$ cat config.mk
export PLATFORM = ihp-sg13g2
export DESIGN_NAME = updown_count_ctrl
export DESIGN_NICKNAME = d
export VERILOG_FILES = /design/src/rtl/updown_count_ctrl_pkg.sv /design/src/rtl/updown_cnt.sv /design/src/rtl/updown_count_ctrl.sv
export SDC_FILE = /design/constraint.sdc
export NUM_CORES = 1
export LEC_CHECK = 0
export BUFFER_PORTS_ARGS = -buffer_cell sg13g2_buf_2
export CAP_MARGIN = 20
export CORE_MARGIN = 30
export CORE_UTILIZATION = 30
export DETAILED_ROUTE_END_ITERATION = 12
export HOLD_SLACK_MARGIN = 0.12
export SYNTH_ARGS = -nofsm -noshare
export SYNTH_HDL_FRONTEND = slang
export SYNTH_SLANG_ARGS = --single-unit
$ cat constraint.sdc
create_clock -name clk -period 1.85 [get_ports clk]
set_input_delay 0.37 -clock clk [delete_from_list [all_inputs] [get_ports clk]]
set_output_delay 0.37 -clock clk [all_outputs]
set_load 0.01 [all_outputs]
$ cat src/rtl/updown_count_ctrl_pkg.sv
// -----------------------------------------------------------------------------
// updown_count_ctrl_pkg
// Shared definitions for the up/down counter sequencer:
//   - state_t     : controller FSM states
//   - MODE_*      : command mode encodings (2'b11 behaves as MODE_SHORT)
//   - mod_dist()  : modular distance "to_val - from_val" on a given bit width
// -----------------------------------------------------------------------------
package updown_count_ctrl_pkg;

    typedef enum logic [1:0] {
        IDLE = 2'd0,
        RUN  = 2'd1,
        DONE = 2'd2
    } state_t;

    localparam logic [1:0] MODE_SHORT = 2'b00;
    localparam logic [1:0] MODE_UP    = 2'b01;
    localparam logic [1:0] MODE_DOWN  = 2'b10;

    // Widest counter the distance helper supports.
    localparam int MAX_W = 16;

    // Distance travelled counting upward from from_val to to_val, modulo
    // 2^width. Callers zero-extend their operands to MAX_W bits and truncate
    // the result back to their own width.
    function automatic logic [MAX_W-1:0] mod_dist(
        input logic [MAX_W-1:0] from_val,
        input logic [MAX_W-1:0] to_val,
        input int unsigned      width
    );
        logic [MAX_W-1:0] mask;
        mask = '1;
        mask = mask >> (MAX_W - width);
        return (to_val - from_val) & mask;
    endfunction

endpackage

$ cat src/rtl/updown_cnt.sv
// -----------------------------------------------------------------------------
// updown_cnt
// W-bit up/down counter register, wrapping modulo 2^W.
// Ports:
//   clk  : clock, all updates on the rising edge
//   CLR  : synchronous active-high clear (q <= 0)
//   en   : step enable; q holds when low
//   up   : step direction, 1 = increment, 0 = decrement
//   q    : current count
// -----------------------------------------------------------------------------
module updown_cnt #(
    parameter int W = 2
) (
    input  logic         clk,
    input  logic         CLR,
    input  logic         en,
    input  logic         up,
    output logic [W-1:0] q
);

    logic [W-1:0] r_q;

    always_ff @(posedge clk) begin
        if (CLR) begin
            r_q <= '0;
        end else if (en) begin
            r_q <= up ? (r_q + W'(1)) : (r_q - W'(1));
        end
    end

    assign q = r_q;

endmodule

$ cat src/rtl/updown_count_ctrl.sv
// -----------------------------------------------------------------------------
// updown_count_ctrl
// Sequencer that owns an up/down counter. A target command is accepted over a
// valid/ready handshake; the counter is then stepped once per clock (shortest
// path, or forced up/down) until it reaches the target, after which a
// one-cycle done pulse is issued. abort ends a run early.
// Ports:
//   clk        : clock
//   CLR        : synchronous active-high reset, overrides everything
//   cmd_valid  : command present
//   cmd_ready  : command can be accepted (IDLE only)
//   cmd_target : requested final count
//   cmd_mode   : 00 shortest, 01 force up, 10 force down, 11 as 00
//   abort      : stop an in-progress run
//   q          : current counter value
//   dir        : step direction, 1 = up
//   busy       : high while running
//   done       : one-cycle completion pulse
//   aborted    : qualifies done; 1 when the run was ended by abort
//   steps      : steps taken in the current or last run
// -----------------------------------------------------------------------------
module updown_count_ctrl
    import updown_count_ctrl_pkg::*;
#(
    parameter int W = 2
) (
    input  logic         clk,
    input  logic         CLR,
    input  logic         cmd_valid,
    output logic         cmd_ready,
    input  logic [W-1:0] cmd_target,
    input  logic [1:0]   cmd_mode,
    input  logic         abort,
    output logic [W-1:0] q,
    output logic         dir,
    output logic         busy,
    output logic         done,
    output logic         aborted,
    output logic [W:0]   steps
);

    // One full lap: 2^W steps, needs the extra bit of the distance width.
    localparam logic [W:0] FULL_LAP = {1'b1, {W{1'b0}}};

    state_t       r_state;
    state_t       w_state_next;

    logic         r_dir;
    logic [W:0]   r_remaining;
    logic [W:0]   r_steps;
    logic         r_aborted;

    logic         w_accept;
    logic [W-1:0] w_up_dist;
    logic [W-1:0] w_dn_dist;
    logic [W:0]   w_dist;
    logic         w_dir_cmd;
    logic         w_arrive;
    logic         w_stop;
    logic         w_en;

    // ---------------------------------------------------------------- datapath
    assign w_accept  = cmd_valid && cmd_ready;
    assign w_up_dist = W'(mod_dist(MAX_W'(q), MAX_W'(cmd_target), W));
    assign w_dn_dist = W'(mod_dist(MAX_W'(cmd_target), MAX_W'(q), W));

    // Direction and distance for the command on the input pins.
    always_comb begin
        w_dir_cmd = 1'b1;
        w_dist    = '0;
        case (cmd_mode)
            MODE_UP: begin
                w_dir_cmd = 1'b1;
                w_dist    = (w_up_dist == '0) ? FULL_LAP : {1'b0, w_up_dist};
            end
            MODE_DOWN: begin
                w_dir_cmd = 1'b0;
                w_dist    = (w_dn_dist == '0) ? FULL_LAP : {1'b0, w_dn_dist};
            end
            default: begin
                // Shortest path; equal distances resolve upward.
                if (w_up_dist <= w_dn_dist) begin
                    w_dir_cmd = 1'b1;
                    w_dist    = {1'b0, w_up_dist};
                end else begin
                    w_dir_cmd = 1'b0;
                    w_dist    = {1'b0, w_dn_dist};
                end
            end
        endcase
    end

    // The step on the edge where only one remains is the arrival; an abort on
    // that same edge loses to it.
    assign w_arrive = (r_remaining == (W+1)'(1));
    assign w_stop   = abort && !w_arrive;
    assign w_en     = (r_state == RUN) && !w_stop;

    always_ff @(posedge clk) begin
        if (CLR) begin
            r_dir       <= 1'b1;
            r_remaining <= '0;
            r_steps     <= '0;
            r_aborted   <= 1'b0;
        end else if (w_accept) begin
            r_dir       <= w_dir_cmd;
            r_remaining <= w_dist;
            r_steps     <= '0;
            r_aborted   <= 1'b0;
        end else if (r_state == RUN) begin
            if (w_stop) begin
                r_aborted <= 1'b1;
            end else begin
                r_steps     <= r_steps + (W+1)'(1);
                r_remaining <= r_remaining - (W+1)'(1);
            end
        end
    end

    updown_cnt #(
        .W (W)
    ) u_cnt (
        .clk (clk),
        .CLR (CLR),
        .en  (w_en),
        .up  (r_dir),
        .q   (q)
    );

    // --------------------------------------------------------------------- FSM
    always_ff @(posedge clk) begin
        if (CLR) begin
            r_state <= IDLE;
        end else begin
            r_state <= w_state_next;
        end
    end

    always_comb begin
        w_state_next = r_state;
        case (r_state)
            IDLE: begin
                if (w_accept) begin
                    w_state_next = (w_dist == '0) ? DONE : RUN;
                end
            end
            RUN: begin
                if (w_arrive || abort) begin
                    w_state_next = DONE;
                end
            end
            DONE:    w_state_next = IDLE;
            default: w_state_next = IDLE;
        endcase
    end

    always_comb begin
        cmd_ready = (r_state == IDLE);
        busy      = (r_state == RUN);
        done      = (r_state == DONE);
    end

    assign dir     = r_dir;
    assign steps   = r_steps;
    assign aborted = r_aborted;

endmodule

==> results of run 1 <==
-- layout by cell type, fill, tap and decap left out --
| cell type | count |
|---|---|
| buf_2 | 20 |
| dfrbpq_1 | 12 |
| tiehi | 12 |
| nor3_1 | 10 |
| nor2_1 | 8 |
| a21oi_1 | 8 |
| nor2b_1 | 7 |
| nand2b_1 | 6 |
| o21ai_1 | 5 |
| xnor2_1 | 5 |
| inv_1 | 3 |
| nand3_1 | 3 |
| xor2_1 | 3 |
| and2_1 | 2 |
| nand2_1 | 2 |
| nor4_1 | 2 |
| a221oi_1 | 2 |
| a21o_1 | 2 |
| nor3_2 | 1 |
| or2_1 | 1 |
| and3_1 | 1 |
| a22oi_1 | 1 |
| mux2_1 | 1 |
| and4_1 | 1 |
| buf_1 | 1 |
-- worst min-delay path, delay by kind of cell, from the launching register on --
family / cells / cell delay, ns
AO/OA/AOI/OAI: 1 / 0.05
AND/OR/NAND/NOR: 1 / 0.03
flip-flops: 1 / 0.19
-- power breakdown --
part / switching [mW] / internal [mW]
combinational: 0.0538 / 0.0449
clock: 0.0494 / 0.0325
sequential: 0.0154 / 0.370
total: 0.118 / 0.448
-- path summary, 6_finish.rpt --
| check | from | endpoint | slack (ns) | depth (start not counted) |
|---|---|---|---|---|
| max | r_state[0]$_SDFFE_PP0P_ | busy | 0.66 | 3 |
| min | aborted$_SDFFE_PP0P_ | aborted$_SDFFE_PP0P_ | 0.30 | 2 |
| max reg2reg | r_remaining[0]$_SDFFE_PP0P_ | steps[2]$_SDFFE_PP0P_ | 0.77 | 5 |
| min reg2reg | aborted$_SDFFE_PP0P_ | aborted$_SDFFE_PP0P_ | 0.30 | 2 |
-- per-layer routing --
layer | GRT usage (%) | wire [um] | vias to the layer above
Metal3 | 3.52 | 1010 | 9
Metal1 | - | - | 371
Metal4 | 0 | 26 | 0
Metal5 | 0 | 0 | -
Metal2 | 6.27 | 1570 | 282
-- final cells by class --
cell class                 instances  area (um2)  area share (%)
multi-input combinational         71         719            44.9
sequential                        12         588            36.8
timing repair buffer              18         161            10.1
tie                               12        87.1            5.45
clock buffer                       3        27.2            1.70
inverter                           3        16.3            1.02
-- through the flow --
stage / std cells / setup WS [ns] / util (%)
after floorplan: 100 / 0.818 / -
after global placement: 116 / 0.697 / 36.6
after detailed placement: 116 / 0.677 / 36.6
after CTS: 119 / 0.661 / 37.3
after global routing: 119 / 0.591 / 37.3
final: 119 / 0.664 / 37.3
-- kinds of logic (layout without fill, tap and decap cells) --
kind of cell	Yosys count	in the layout
xor gates and xnor gates	8	8
muxes	1	1
other	1	12
buffers and inverters	5	24
AOI/OAI and AO/OA	18	18
and+or+nand+nor	44	44
DFF	12	12
-- flip-flops by register name, summed over array words and instances (netlist names) --
signal / flops
r_state: 2
u_cnt.q: 2
dir: 1
aborted: 1
steps: 3
r_remaining: 3
==> results.tsv, run 1 <==
stage	metric	value	unit
run_status	outcome	completed	
routing	vias	662	
clocking	cts_root_buffer	buf_2	
power	vdd_ir_drop_max	4460	uV
grt	grt_pass1_wl	4220	um
finish	nNetsFinal	129	
floorplanning	ios	18	
place	io_buffers	17	
clocking	cts_buffer_depth	2	
finish	fillerInstances	295	
sta	slew_viol_final	0	
floorplanning	die_w	127	um
sta	rsz0062_at_grt	false	
worst_setup_path	cp_cell_sequence	nand2b_1 -> inv_1 -> buf_2	
synthesis	synth-warning-count	1	
sta	clock_skew	0.00322	ns
synthesis	yosysUniqueCellTypes	25	
power	p_per_area	354	nW/um2
finish	drive_gt1_share	17.6	%
sta	worst_pin_slew	0.278	ns
routing	vias_per_cell	5.56	
worst_setup_path	worstPathMaxFanout	8	
finish	diodes	0	
routing	drtIter0Drc	49	
grt	grt_usage	2.37	%
synthesis	synth_xor_area_share	8.63	%
finish	stdcell_area	1600	um2
sta	whs	0.298	ns
routing	firstDrtPassIters	4	
clocking	cts.sinks	12	
sta	drv_fanout	0	
floorplanning	core_area	4290	um2
synthesis	yosysMostFrequentCell	dfrbpq_1	
synthesis	synth-simple-area-share	29.8	%
sta	setup_viol	0	
flow_run	drv_cap	0	
synthesis	synth.cell_area	1350	um2
clocking	cts_hold_buf	0	
sta	tns	0	ns
sta	fin_crit_sh	64.1	%
grt	antenna_found_initial	0	
sta	relSlewSlack	88.9	%
synthesis	yosysTopAreaCellShare	43.7	%
synthesis	synth_comb_area_leader	simple AND/OR/NAND/NOR gates	
clocking	cts_tree	built	
floorplanning	fp.dieH	127	um
floorplanning	n_tap_cell	0	
synthesis	netlist_top_cells_count	12 x dfrbpq_1, 10 x nor3_1, 8 x a21oi_1, 8 x nor2_1, 7 x nor2b_1	
worst_setup_path	crit_buf_inv	2	
hold_path	hp-class	register to register	
worst_setup_path	crit_type	register to output port	
clocking	postCtsSetupBuffers	0	
floorplanning	initial_utilization	31.4	%
grt	grt_pass1_vias	692	
grt	grt.overflow.total	0	
synthesis	synth_area_per_cell	15.1	um2
finish	area_delta_synth_final	18.7	%
clocking	clk_pin_slew	0.07	ns
worst_setup_path	cp_slowest_stage_delay	0.28	ns
worst_setup_path	worstPathRequired	1.48	ns
synthesis	synthMuxAreaShare	1.35	%
routing	drc_errors	0	
routing	ant_nets	0	
clocking	cts_resized	0	
synthesis	synth_seq_area_share	43.7	%
power	p_leak	170	nW
worst_setup_path	critPathArrivalTime	0.82	ns
clocking	cts_made_buffers	3	
routing	wl	2600	um
sta	fmax	843	MHz
place	gp_congestion	0.480	
routing	wl_per_cell	21.9	um
clocking	htree_levels	1	
sta	post-route-min-period	1.19	ns
synthesis	synth-main-ff-cell	dfrbpq_1	
synthesis	ys_top_cells_by_area	dfrbpq_1 44%, nor3_1 6.7%, a21oi_1 5.4%	
grt	grt_max_degree	9	
synthesis	synth_compound_area_share	13.6	%
place	dp_hpwl	2180	um
worst_setup_path	cp-end-kind	output port	
synthesis	synth_seq_cells	12	
synthesis	yosys.area.top_type	dfrbpq_1	
sta	hold_viol	0	
worst_setup_path	path_delay_family	flip-flops	
worst_setup_path	slowest_stage	dfrbpq_1	
place	post_dp_cell_area	1570	um2
synthesis	synthCells	89	
power	fin_total_pwr	0.566	mW
worst_setup_path	cp-start-kind	register	
floorplanning	num_rows	17	
clocking	clk_latency	0.16	ns
floorplanning	die_area	16100	um2
Power figures use the tool's default switching activity.
==> inputs of run 2 (changes only) <==
- clock period: 1.85 -> 1.1 ns (I/O delays scaled with it)
==> run 2 against run 1 <==
Effect of this change:
- worst setup slack got worse by 0.55 ns
- clock power increased by 67%
- clock skew increased by 0.0021 ns
- design area increased by 2.0%
- die area unchanged
- critical path type unchanged
- critical endpoint unchanged
- largest power group unchanged
==> results.tsv, run 2 (synthesized netlist as in run 1, its figures left out) <==
stage	metric	value	unit
run_status	outcome	completed	
clocking	cts_root_buffer	buf_2	
clocking	cts_tree	built	
clocking	cts.sinks	12	
routing	drc_errors	0	
worst_setup_path	slowest_stage	dfrbpq_1	
finish	stdcell_area	1630	um2
place	post_dp_cell_area	1590	um2
worst_setup_path	worstPathRequired	0.88	ns
finish	fillerInstances	286	
worst_setup_path	crit_type	register to output port	
floorplanning	n_tap_cell	0	
routing	wl	2630	um
worst_setup_path	worstPathMaxFanout	7	
grt	grt.overflow.total	0	
grt	grt_pass1_vias	647	
sta	worst_pin_slew	0.186	ns
power	vdd_ir_drop_max	2860	uV
grt	antenna_found_initial	0	
floorplanning	ios	18	
floorplanning	die_area	16100	um2
sta	slew_viol_final	0	
worst_setup_path	cp_cell_sequence	nand2b_1 -> inv_1 -> buf_2	
routing	vias_per_cell	5.42	
place	io_buffers	17	
finish	nNetsFinal	133	
routing	firstDrtPassIters	4	
place	gp_congestion	0.481	
finish	mostFrequentLayoutCell	buf_2	
finish	drive_gt1_share	18.7	%
clocking	cts_made_buffers	3	
routing	drtIter0Drc	44	
worst_setup_path	path_delay_family	flip-flops	
routing	vias	667	
worst_setup_path	rrSetupSlack	0.11	ns
floorplanning	core_area	4290	um2
worst_setup_path	crit_buf_inv	2	
power	fin_total_pwr	0.959	mW
flow_run	drv_cap	0	
sta	setup_viol	0	
sta	hold_viol	0	
power	p_per_area	588	nW/um2
floorplanning	die_w	127	um
sta	clock_skew	0.00532	ns
sta	fmax	1010	MHz
floorplanning	num_rows	17	
clocking	clk_pin_slew	0.07	ns
place	dp_hpwl	2200	um
power	p_leak	170	nW
worst_setup_path	cp-start-kind	register	
routing	wl_per_cell	21.3	um
worst_setup_path	critPathArrivalTime	0.77	ns
grt	grt_pass1_wl	4100	um
routing	ant_nets	0	
finish	diodes	0	
sta	drv_fanout	0	
clocking	cts_buffer_depth	2	
sta	post-route-min-period	0.990	ns
floorplanning	fp.dieH	127	um
finish	multi_input_area	719	um2
clocking	clk_latency	0.16	ns
clocking	htree_levels	1	
sta	rsz0062_at_grt	false	
sta	tns	0	ns
hold_path	hp-class	input port to register	
sta	relSlewSlack	92.6	%
finish	area_delta_synth_final	21.2	%
floorplanning	initial_utilization	31.4	%
sta	fin_crit_sh	90.0	%
grt	grt_max_degree	9	
worst_setup_path	cp_slowest_stage_delay	0.24	ns
finish	final_cell_mix	21 x buf_2, 12 x tiehi, 11 x dfrbpq_1	
worst_setup_path	cp-end-kind	output port	
finish	seqCellArea	590	um2
grt	grt_usage	2.34	%
## run 2: changes by cell type in the layout (fill, tap and decap cells not counted)
cell | previous run | this run
buf_1 | 1 | 4
buf_2 | 20 | 21
dfrbpq_1 | 12 | 11
dfrbpq_2 | 0 | 1
## run 2: metal layers
| layer | GRT usage, % | routed length (um) |
|---|---|---|
| Metal5 | 0 | 0 |
| Metal4 | 0 | 2 |
| Metal2 | 6.30 | 1580 |
| Metal3 | 3.41 | 1050 |
## run 2: repair_timing
| action | CTS | global route |
|---|---|---|
| pin swaps | 1 | 0 |
| hold buffers | 0 | 0 |
| gates cloned | 0 | 0 |
| endpoints found under the setup margin | 1 | 1 |
| setup buffers | 1 | 0 |
| gates resized for setup | 0 | 1 |
## run 2: path summary, 6_finish.rpt
check,from,to,cells past startpoint
worst max-delay path,r_state[1]$_SDFFE_PP0P_,busy,3
worst min-delay path,CLR,r_remaining[2]$_SDFFE_PP0P_,2
worst max register to register,r_remaining[2]$_SDFFE_PP0P_,steps[2]$_SDFFE_PP0P_,6
worst min register to register,aborted$_SDFFE_PP0P_,aborted$_SDFFE_PP0P_,2
## run 2: per-stage QoR
stage                     util (%)  std cells  setup slack, ns  hold WS, ns
after floorplan                  -        100            0.193        0.281
after global placement        37.2        119           0.0512        0.281
after detailed placement      37.2        119           0.0184        0.278
after CTS                     38.0        123           0.0753        0.204
after global routing          38.0        123           0.0129        0.205
final                         38.0        123            0.110        0.212
## run 2: area by class of cell
cell class | count | share of cell area [%]
Inverter | 3 | 1.00
Sequential cell | 12 | 36.2
Clock buffer | 3 | 1.67
Tie cell | 12 | 5.34
Timing Repair Buffer | 22 | 11.8
Multi-Input combinational cell | 71 | 44.0
## run 2: worst reg2reg max path, stage delays in order, from the launching register on
cell and delay (ns):
dfrbpq_1 0.21, nand2b_1 0.11, o21ai_1 0.10, buf_2 0.12
and4_1 0.17, xnor2_1 0.06, nor3_1 0.08
## run 2: power breakdown
| group | internal [mW] | switching [mW] | total (mW) |
|---|---|---|---|
| combinational | 0.0807 | 0.0951 | 0.176 |
| sequential | 0.624 | 0.0225 | 0.647 |
| clock | 0.0545 | 0.0824 | 0.137 |
| total | 0.759 | 0.200 | 0.959 |
==> inputs of run 3 (changes only) <==
- CORE_UTILIZATION: 30 -> 25
- MAX_ROUTING_LAYER: unset -> Metal4
==> run 3 against run 2 <==
Effect of this change:
- non-clock buffer count up 1
- utilization down 6.5 points
- flip-flop and latch count stayed put
- total power up 6.0%
- sequential power grew 0.6%
- combinational power hardly changed
- die area is 10% higher
- final cell count up 0.81%
- largest cell class unchanged
==> results.tsv, run 3 (synthesized netlist as in run 1, its figures left out) <==
stage	metric	value	unit
floorplanning	num_rows	19	
floorplanning	fp.dieH	133	um
sta	rsz0062_at_grt	false	
grt	antenna_found_initial	0	
sta	whs	0.235	ns
worst_setup_path	worstPathMaxFanout	6	
sta	post-route-min-period	1.00	ns
sta	drv_fanout	0	
finish	stdcell_area	1650	um2
routing	firstDrtPassIters	4	
routing	wl	2670	um
power	p_per_area	614	nW/um2
sta	worst_pin_slew	0.153	ns
routing	vias	684	
clocking	cts_tree	built	
flow_run	drv_cap	0	
grt	grt_max_degree	9	
clocking	cts.sinks	12	
finish	diodes	0	
clocking	clk_latency	0.17	ns
sta	hold_viol	0	
clocking	clk_pin_slew	0.04	ns
worst_setup_path	critPathArrivalTime	1.05	ns
finish	fillerInstances	352	
sta	fmax	997	MHz
hold_path	hp-start	CLR	
finish	seqCellArea	588	um2
place	place_inst	120	
clocking	cts_buffer_depth	2	
routing	wl_per_cell	21.5	um
worst_setup_path	cp-end-kind	register	
grt	grt_pass1_vias	679	
finish	stdcell_count	124	
finish	nNetsFinal	134	
worst_setup_path	crit_type	register to register	
worst_setup_path	reg2reg_depth	6	
finish	fin_util	31.6	%
sta	setup_viol	0	
floorplanning	die_area	17800	um2
hold_path	hold_depth	2	
floorplanning	n_tap_cell	0	
finish	area_delta_synth_final	22.9	%
routing	ant_nets	0	
power	fin_total_pwr	1.02	mW
floorplanning	die_w	133	um
worst_setup_path	cp-start-kind	register	
power	vdd_ir_drop_max	3300	uV
hold_path	min_to	r_remaining[2]$_SDFFE_PP0P_	
place	io_buffers	17	
sta	setup_ws	0.0967	ns
routing	drc_errors	0	
sta	clock_skew	0.00197	ns
grt	grt_usage	3.00	%
routing	drtIter0Drc	45	
hold_path	hp-class	input port to register	
sta	tns	0	ns
worst_setup_path	reg2reg_from	r_remaining[0]$_SDFFE_PP0P_	
finish	mostFrequentLayoutCell	buf_2	
place	dp_hpwl	2260	um
sta	slew_viol_final	0	
floorplanning	core_area	5240	um2
floorplanning	ios	18	
worst_setup_path	r2r_end	steps[2]$_SDFFE_PP0P_	
clocking	cts_root_buffer	buf_4	
power	p_leak	230	nW
run_status	outcome	completed	
routing	vias_per_cell	5.52	
finish	drive_gt1_share	18.5	%
finish	multi_input_area	719	um2
worst_setup_path	worstPathRequired	1.14	ns
grt	grt.overflow.total	0	
sta	relSlewSlack	93.9	%
place	gp_congestion	0.599	
finish	final_cell_mix	18 x buf_2, 12 x dfrbpq_1, 12 x tiehi	
clocking	cts_made_buffers	3	
place	post_dp_cell_area	1600	um2
floorplanning	initial_utilization	25.7	%
sta	fin_crit_sh	91.2	%
place	dp_slack	0.0633	ns
worst_setup_path	rrSetupSlack	0.1	ns
clocking	htree_levels	1	
grt	grt_pass1_wl	4240	um
==> run 3: changes by cell type in the layout (fill, tap and decap cells not counted) <==
cell | previous run | this run
buf_2 | 21 | 18
buf_4 | 0 | 3
buf_1 | 4 | 5
dfrbpq_1 | 11 | 12
dfrbpq_2 | 1 | 0
inv_1 | 3 | 2
inv_2 | 0 | 1
==> run 3: how the worst max path moves through the flow <==
stage,to,start,slack (ns),cells after the start
after global routing,steps[2]$_SDFFE_PP0P_,r_remaining[0]$_SDFFE_PP0P_,0.02,6
after detailed placement,steps[2]$_SDFFE_PP0P_,r_remaining[0]$_SDFFE_PP0P_,0.06,5
after floorplan,r_state[1]$_SDFFE_PP0P_,u_cnt.q[0]$_SDFFE_PP0P_,0.19,5
final,steps[2]$_SDFFE_PP0P_,r_remaining[0]$_SDFFE_PP0P_,0.1,6
after CTS,steps[2]$_SDFFE_PP0P_,r_remaining[0]$_SDFFE_PP0P_,0.04,5
after global placement,steps[2]$_SDFFE_PP0P_,r_remaining[0]$_SDFFE_PP0P_,0.06,5
==> run 3: layout make-up <==
class	count	area share (%)
clock buffer	3	2.63
multi-input combinational	71	43.4
sequential	12	35.5
tie	12	5.26
inverter	3	1.10
timing repair buffer	23	12.1
==> run 3: layer usage <==
layer / vias up / track usage, % / routed length (um)
Metal5: - / - / 0
Metal4: 0 / 0 / 11
Metal3: 8 / 2.76 / 974
Metal2: 296 / 6.30 / 1690
Metal1: 380 / - / -
==> run 3: critical path, cell delays in order, from the launching register on <==
cell and delay [ns]:
dfrbpq_1 0.23, nand2b_1 0.09, o21ai_1 0.12, buf_2 0.12, and4_1 0.17, xnor2_1 0.06
nor3_1 0.07
==> run 3: power breakdown <==
group / internal [mW] / switching (mW) / total (mW)
logic: 0.0819 / 0.0958 / 0.178
clock network: 0.100 / 0.0880 / 0.188
registers: 0.626 / 0.0241 / 0.651
total: 0.809 / 0.208 / 1.02
==> run 3: repair_timing <==
action / 4_1_cts / 5_1_grt
endpoints found under the setup margin: 0 / 4
hold buffers: 0 / 0
setup buffers: 0 / 1
gates resized for setup: 0 / 1
